## src/rtl/insn_decode.sv

```systemverilog
`default_nettype none
// +----------------------------------------------------------------------------+
// | Module      : insn_decode                                                  |
// | Description : RV32 decode stage with a 32-entry register file. Accepts one |
// |               instruction per cycle through a valid/ready handshake and    |
// |               presents a single registered bundle of decoded fields and    |
// |               operand values one cycle later.                              |
// | Config macro: INSN_DECODE_BYPASS_EN                                        |
// |               defined   -> same-cycle writeback is forwarded into operands |
// |               undefined -> the decoder stalls on a writeback hazard        |
// | Revision    : 1.0 - initial release                                        |
// +----------------------------------------------------------------------------+
module insn_decode #(
  parameter int XLEN = 32
) (
  input  logic            clk,
  input  logic            rst,
  input  logic            in_valid,
  output logic            in_ready,
  input  logic [31:0]     insn,
  input  logic            wb_enable,
  input  logic [4:0]      wb_idx,
  input  logic [XLEN-1:0] wb_data,
  output logic            out_valid,
  input  logic            out_ready,
  output logic [6:0]      opcode,
  output logic [2:0]      funct3,
  output logic [6:0]      funct7,
  output logic [19:0]     imm,
  output logic [XLEN-1:0] rs1,
  output logic [XLEN-1:0] rs2,
  output logic [4:0]      rd_idx,
  output logic            illegal,
  output logic [31:0]     decode_count
);

  localparam logic [6:0] c_OP_LUI = 7'b0110111;
  localparam logic [6:0] c_OP_REG = 7'b0110011;
  localparam logic [6:0] c_OP_IMM = 7'b0010011;

  logic [XLEN-1:0] rf_q [32];
  logic [XLEN-1:0] rf_d [32];

  logic            out_valid_q, out_valid_d;
  logic [6:0]      opcode_q, opcode_d;
  logic [2:0]      funct3_q, funct3_d;
  logic [6:0]      funct7_q, funct7_d;
  logic [19:0]     imm_q, imm_d;
  logic [XLEN-1:0] rs1_q, rs1_d;
  logic [XLEN-1:0] rs2_q, rs2_d;
  logic [4:0]      rd_idx_q, rd_idx_d;
  logic            illegal_q, illegal_d;
  logic [31:0]     decode_count_q, decode_count_d;

  logic [4:0]      rs1_idx;
  logic [4:0]      rs2_idx;
  logic            wb_hit;
  logic            rs1_match;
  logic            rs2_match;
  logic            hazard;
  logic            accept;
  logic [XLEN-1:0] rs1_val;
  logic [XLEN-1:0] rs2_val;

  assign rs1_idx   = insn[19:15];
  assign rs2_idx   = insn[24:20];
  // x0 is never written, so a writeback to it never counts as a hit
  assign wb_hit    = wb_enable && (wb_idx != 5'd0);
  assign rs1_match = wb_hit && (wb_idx == rs1_idx);
  assign rs2_match = wb_hit && (wb_idx == rs2_idx);

`ifdef INSN_DECODE_BYPASS_EN
  // Forward the in-flight writeback instead of stalling
  assign hazard  = 1'b0;
  assign rs1_val = rs1_match ? wb_data : rf_q[rs1_idx];
  assign rs2_val = rs2_match ? wb_data : rf_q[rs2_idx];
`else
  // Hold the instruction off until the writeback has landed in the file
  assign hazard  = rs1_match || rs2_match;
  assign rs1_val = rf_q[rs1_idx];
  assign rs2_val = rf_q[rs2_idx];
`endif

  assign in_ready = (!out_valid_q || out_ready) && !hazard;
  assign accept   = in_valid && in_ready;

  // Register file next state: apply the writeback strobe, x0 excluded
  always_comb begin
    rf_d = rf_q;
    if (wb_hit) begin
      rf_d[wb_idx] = wb_data;
    end
  end

  // Output bundle next state: load on accept, drop on consume, else hold
  always_comb begin
    out_valid_d    = out_valid_q;
    opcode_d       = opcode_q;
    funct3_d       = funct3_q;
    funct7_d       = funct7_q;
    imm_d          = imm_q;
    rs1_d          = rs1_q;
    rs2_d          = rs2_q;
    rd_idx_d       = rd_idx_q;
    illegal_d      = illegal_q;
    decode_count_d = decode_count_q;
    if (accept) begin
      out_valid_d    = 1'b1;
      opcode_d       = insn[6:0];
      funct3_d       = insn[14:12];
      funct7_d       = insn[31:25];
      rd_idx_d       = insn[11:7];
      decode_count_d = decode_count_q + 32'd1;
      case (insn[6:0])
        c_OP_LUI: begin
          imm_d     = insn[31:12];
          illegal_d = 1'b0;
        end
        c_OP_IMM: begin
          imm_d     = {{8{insn[31]}}, insn[31:20]};
          illegal_d = 1'b0;
        end
        c_OP_REG: begin
          imm_d     = 20'd0;
          illegal_d = 1'b0;
        end
        default: begin
          imm_d     = 20'd0;
          illegal_d = 1'b1;
        end
      endcase
      // Unsupported opcodes carry no operands
      rs1_d = illegal_d ? '0 : rs1_val;
      rs2_d = illegal_d ? '0 : rs2_val;
    end else if (out_ready) begin
      out_valid_d = 1'b0;
    end
  end

  // State registers; reset clears the file and drops any pending bundle
  always_ff @(posedge clk) begin
    if (rst) begin
      for (int i = 0; i < 32; i++) begin
        rf_q[i] <= '0;
      end
      out_valid_q    <= 1'b0;
      opcode_q       <= '0;
      funct3_q       <= '0;
      funct7_q       <= '0;
      imm_q          <= '0;
      rs1_q          <= '0;
      rs2_q          <= '0;
      rd_idx_q       <= '0;
      illegal_q      <= 1'b0;
      decode_count_q <= '0;
    end else begin
      rf_q           <= rf_d;
      out_valid_q    <= out_valid_d;
      opcode_q       <= opcode_d;
      funct3_q       <= funct3_d;
      funct7_q       <= funct7_d;
      imm_q          <= imm_d;
      rs1_q          <= rs1_d;
      rs2_q          <= rs2_d;
      rd_idx_q       <= rd_idx_d;
      illegal_q      <= illegal_d;
      decode_count_q <= decode_count_d;
    end
  end

  assign out_valid    = out_valid_q;
  assign opcode       = opcode_q;
  assign funct3       = funct3_q;
  assign funct7       = funct7_q;
  assign imm          = imm_q;
  assign rs1          = rs1_q;
  assign rs2          = rs2_q;
  assign rd_idx       = rd_idx_q;
  assign illegal      = illegal_q;
  assign decode_count = decode_count_q;

endmodule
`default_nettype wire

```

## config.mk

```make
export PLATFORM = ihp-sg13g2
export DESIGN_NAME = insn_decode
export DESIGN_NICKNAME = d
export VERILOG_FILES = /design/src/rtl/insn_decode.sv
export SDC_FILE = /design/constraint.sdc
export NUM_CORES = 2
export LEC_CHECK = 0
export ABC_CLOCK_PERIOD_IN_PS = 1400
export BUFFER_PORTS_ARGS = -buffer_cell sg13g2_buf_4
export CAP_MARGIN = 20
export CORE_MARGIN = 35
export CORE_UTILIZATION = 30
export CTS_CLUSTER_DIAMETER = 120
export DETAILED_ROUTE_END_ITERATION = 16
export MAX_ROUTING_LAYER = Metal4
export PLACE_DENSITY = 0.46
export SLEW_MARGIN = 20
export SYNTH_ARGS = -nofsm -noshare
export SYNTH_HDL_FRONTEND = slang
export SYNTH_SLANG_ARGS = --single-unit
```

## constraint.sdc

```tcl
create_clock -name clk -period 1.4 [get_ports clk]
set_input_delay 0.21 -clock clk [delete_from_list [all_inputs] [get_ports clk]]
set_output_delay 0.21 -clock clk [all_outputs]
set_load 0.02 [all_outputs]
```

* Word level (Yosys, flattened, before mapping)
Index checks and enable logic that the tools add are counted.
** Storage, ports and cells
- Register bits after elaboration :: 1164
- Latch bits :: 0
- Output and inout port bits :: 141
- Bits of input ports :: 74
- Word-level logic and storage cells :: 84
- Bits in writable memories :: 0
- ROM bits :: 0
- Memories kept :: 0
** Operators by class
- Div/mod/pow operators :: 0
- Equal/unequal tests :: 5
- Reduce and logical (&&, ||, !) cells :: 13
- Add/sub/neg operators :: 1
- Shift-type cells :: 0
- Bitwise operators :: 3
- Multipliers :: 0
- Order comparisons :: 4
- Muxes and demuxes :: 16
** Operators with widths (count)
- 1024-bit bitwise mux :: 1
- 32-bit binary-select mux with 5-bit select :: 2
- 32-bit 2-to-1 mux :: 7
- 32-bit demux with 5-bit select :: 1
- 20-bit one-hot mux with 2 select lines :: 1
- 32-bit by 1-bit adder with 32-bit output, second input constant :: 1
- 6-bit >= comparator, second input constant :: 3
- 5-bit NOT with 6-bit output :: 3
- 7-bit by 6-bit equality test with 1-bit output, second input constant :: 2
- 5-bit equality test :: 2
- 7-bit by 5-bit equality test with 1-bit output, second input constant :: 1
- 1-bit logical AND :: 6
- 6-bit by 1-bit less-than comparator with 1-bit output, second input constant :: 1
- 5-bit nonzero test :: 1
- 1-bit 2-to-1 mux :: 4
- 3-bit OR reduction :: 1
- 1-bit zero test :: 2
- 1-bit logical OR :: 2
- 2-bit nonzero test :: 1

* Longest topological paths before layout
- Depth in word-level cells :: 9
- Gate-level depth with buffers :: 12
- Gate-level depth less buffers :: 6

* Worst setup path after synthesis
OpenSTA, ideal clock, no wires.
- Path kind :: register to register
- Start point :: register decode_count_q[1] (netlist: decode_count[1])
- End point :: register decode_count_q[29] (netlist: decode_count[29])
- Period minus slack after synthesis :: 1487 ps
- Required time :: 1278 ps
- Path buffers :: 4
- Cell stages (with the launch flop) :: 11
- Arrival time :: 1365 ps
- Setup slack :: -87 ps
- Path through :: dfrbpq_1 -> buf_8 -> and4_1 -> buf_8 -> nand4_1 -> nor3_2 -> o21ai_1 -> buf_8 -> buf_16 -> nor3_2 -> mux2_1
** Between the ends
- Word-level cells in the longest chain between the ends :: 1
** Ends and longest elaborated chain
- from (decl) :: RTL line 53 : logic [31:0] decode_count_q, decode_count_d;
- from (signal assigned) :: RTL line 167 : decode_count_q <= decode_count_d;
- 32-bit by 1-bit adder with 32-bit output :: RTL line 113 : decode_count_d = decode_count_q + 32'd1;
No other way between the ends.
A chain may end at the register's enable or synchronous reset.

* Worst setup path in the final report
- Start point :: input port insn[22]
- End point :: register rs2_q[26] (netlist: rs2[26])
** Between the ends
- Word-level cells in the longest chain between the ends :: 6
- Elaborated cells on any way between the ends :: 11
- Those cells by class :: 1 x eq/ne; 4 x mux; 1 x bitwise; 5 x reduce/logical
** Ends and longest elaborated chain
- from (decl) :: RTL line 20 : input logic [31:0] insn,
- parallel branches: the longest is 6 deep, another holds 32-bit binary-select mux with 5-bit select
- to (signal assigned) :: RTL line 164 : rs2_q <= rs2_d;
- to (decl) :: RTL line 50 : logic [XLEN-1:0] rs2_q, rs2_d;
Several ways; the timed one is not identified. The select of a mux whose other input is x is not followed.

==> results.yml <==
placement:
  dpl-instance-area_um2: 143000
  place.gp.congestion: 0.662
  place_ws_ns: -0.843
  dp_hpwl_mm: 310
  io_buffer_count: 214
synthesis:
  yosysTopAreaCellShare_pct: 47.1
  synth_warnings: 1
  yosys-top-cells-area: "dfrbpq_1 (47%), mux4_1 (14%), nand2_1 (13%), a21oi_1 (8.3%), mux2_1 (3.5%)"
  synth_area_um2: 118000
  ys_seq_area_share_pct: 47.1
  syn_area_per_cell_um2: 17.8
  synth_cell_types: 39
  netlist_instances: 6616
  synth_seq_cells: 1132
  yosysTopAreaCell: "dfrbpq_1"
floorplan:
  n_tap_cell: 0
  start_util_pct: 30.3
  io-pin-count: 215
  die_h_um: 696
  die-area_um2: 485000
  core_area_um2: 388000
  placementRows: 164
  dieWidth_um: 696
global_routing:
  grt_usage_pct: 13.9
  grt_max_degree: 17
  overflow: 0
  grt_pass1_vias: 57275
  grt_pass1_wl_mm: 536
  antenna_found_initial: 15
timing:
  drv_fanout: 1
  timing_worst_slew_pin_value_ns: 0.467
  max_freq_mhz: 631
  finClkSkew_ns: 0.0130
  finalWorstSetupSlack_ns: -0.184
  tns_ns: -3.35
  rsz0062_at_grt: "true"
  layout_worst_path_cycle_share_pct: 113
  setup_viol: 65
  finalMaxSlewViolations: 0
  max_slew_margin_pct: 81.4
  hold_violations: 0
  min_period_ns: 1.58
power:
  worst_ir_drop_vdd_mv: 25.6
  totalPowerFinal_w: 0.0842
  leakage_nw: 15600
  power_density_nw_per_um2: 546
clock_network:
  htree_levels: 5
  cts-root-buf: "buf_16"
  cts_buffer_depth: 4
  cts_tree: "built"
  clock_latency_ns: 0.45
  cts_buffers: 193
  clkTransAtPathRegs_ns: 0.03
  cts_sinks: 1132
critical_path:
  critical_path_class: "primary input to flop"
  startpoint: "insn[22]"
  r2r_start: "rf_q[890]"
  critPathLaunchType: "primary input"
  crit_chain: "buf_8 > buf_2 > buf_4 > buf_8 > buf_4 > buf_1 > mux4_1 > mux4_1 > o21ai_1 > o21ai_1"
  arrival_ns: 1.90
  cp_slowest_cell: "o21ai_1"
  cp_data_required_time_ns: 1.72
  critPathMaxStageDelay_ns: 0.41
  cp_top_family: "buffers and inverters"
  crit_fanout: 8
  path_buf_inv: 6
  end_kind: "flop"
drt:
  wl_metal2_mm: 191
  routedWlPerCell_um: 43.3
  avgViaCountPerCell: 6.31
  vias: 56938
  drtIter0Drc: 3802
  drc: 0
  first_pass_iters: 5
  wl_metal3_mm: 184
  wl_mm: 391
  detail-route-antenna-nets: 0
  dr_wl_metal4_mm: 16.2
layout:
  final_cell_area_um2: 154000
  mostFrequentLayoutCells: "nand2_1 (2038), tiehi (1132), dfrbpq_1 (1119), a21oi_1 (1074), buf_1 (716)"
  syn2layout_area_growth_pct: 31.0
  layout-drive-gt1-share_pct: 15.0
  nets: 9076
  n_fill_cell: 23789
  final_common_cell: "nand2_1"
run_status:
  status: "finished with violations"
  violations: "fanout limit, setup timing"
worst_hold_path:
  hold_class: "primary input to flop"
  worstHoldStart: "in_valid"
job:
  maxCapViolCount: 0
[repair_timing]
action / in CTS / in global routing
setup buffers: 8 / 13
pin swaps: 23 / 25
hold endpoints to repair: 475 / 0
hold buffers: 57 / 0
resized for setup: 42 / 50
endpoints found under the setup margin: 36 / 84
[metrics by stage]
step                      cells  hold slack (ns)  util [%]
after floorplan            7747            0.285         -
after global placement     8734            0.292      36.8
after detailed placement   8738            0.291      36.8
after CTS                  9010           0.0129      39.6
after global routing       9025           0.0289      39.7
final                      9027            0.194      39.7
[layer usage]
| metal | global-route usage (%) | up-vias | part of all wire [%] |
|---|---|---|---|
| Metal4 | 0.466 | 0 | 4.1 |
| Metal1 | - | 28011 | - |
| Metal2 | 23.1 | 27454 | 49 |
| Metal3 | 17.3 | 1473 | 47 |
| Metal5 | - | - | 0 |
[state kept, by name, summed over array words and instances (netlist names)]
signal and cells:
rs2 32, decode_count 32, out_valid 1, rs1 32, funct3 3, funct7 7
imm 20, rf_q 992, illegal 1, opcode 7, rd_idx 5
[cells in the mapped netlist]
cell type and count:
and3_1 25, nor4_1 3, or3_1 10, and2_1 37, nand3b_1 5, buf_1 341, a21oi_1 1077, inv_1 52
mux4_1 428, xnor2_1 2, nor2b_1 54, dfrbpq_1 1132, and4_1 3, tiehi 1, nor4_2 5, buf_2 297
or4_1 9, o21ai_1 99, a221oi_1 85, a22oi_1 128, buf_4 109, nand2b_1 62, xor2_1 10, nor3_1 57
or2_1 32, a21o_1 57, nor2_2 5, nor2b_2 1, buf_16 6, nand4_1 13, mux2_1 226, buf_8 32
a21oi_2 1, nand2_1 2040, nor2_1 122, nor3_2 17, nand3_1 30, inv_2 2, nand2b_2 1
[worst reg2reg max path, stage by stage, from the launching register on]
cell and delay, ns:
dfrbpq_2 0.19, mux2_1 0.12, a22oi_1 0.09, inv_1 0.05
mux4_1 0.26, o21ai_1 0.41, o21ai_1 0.14
[power breakdown]
group | internal [W] | switching (W)
combinational | 0.00315 | 0.00337
clock | 0.0219 | 0.0114
sequential | 0.0442 | 0.000145
[worst paths after layout]
check	endpoint	slack, ns	depth (start not counted)
worst min register to register	imm[19]	0.30	2
worst min-delay path	decode_count[8]	0.19	6
worst max-delay path	rs2[26]	-0.18	10
worst max register to register	rs2[26]	0.01	6
[kinds of logic after synthesis]
family | Yosys count | synth area share [%]
flip-flops | 1132 | 47.1
multiplexers | 654 | 17.3
buffers and inverters | 839 | 6.87
XOR/XNOR | 12 | 0.148
AO/OA/AOI/OAI | 1447 | 11.9
other | 1 | 0.00617
AND/OR/NAND/NOR | 2531 | 16.6
[cell type report]
cell class / instances / area [µm²] / area share (%)
Sequential cell: 1132 / 55500 / 36.0
Multi-Input combinational cell: 4644 / 54200 / 35.2
Timing Repair Buffer: 1845 / 26200 / 17.0
Clock buffer: 211 / 9570 / 6.21
Tie cell: 1132 / 8220 / 5.33
Inverter: 54 / 301 / 0.195
Clock inverter: 4 / 30.8 / 0.0200
Antenna cell: 5 / 27.2 / 0.0177
Power figures use the tool's default switching activity.
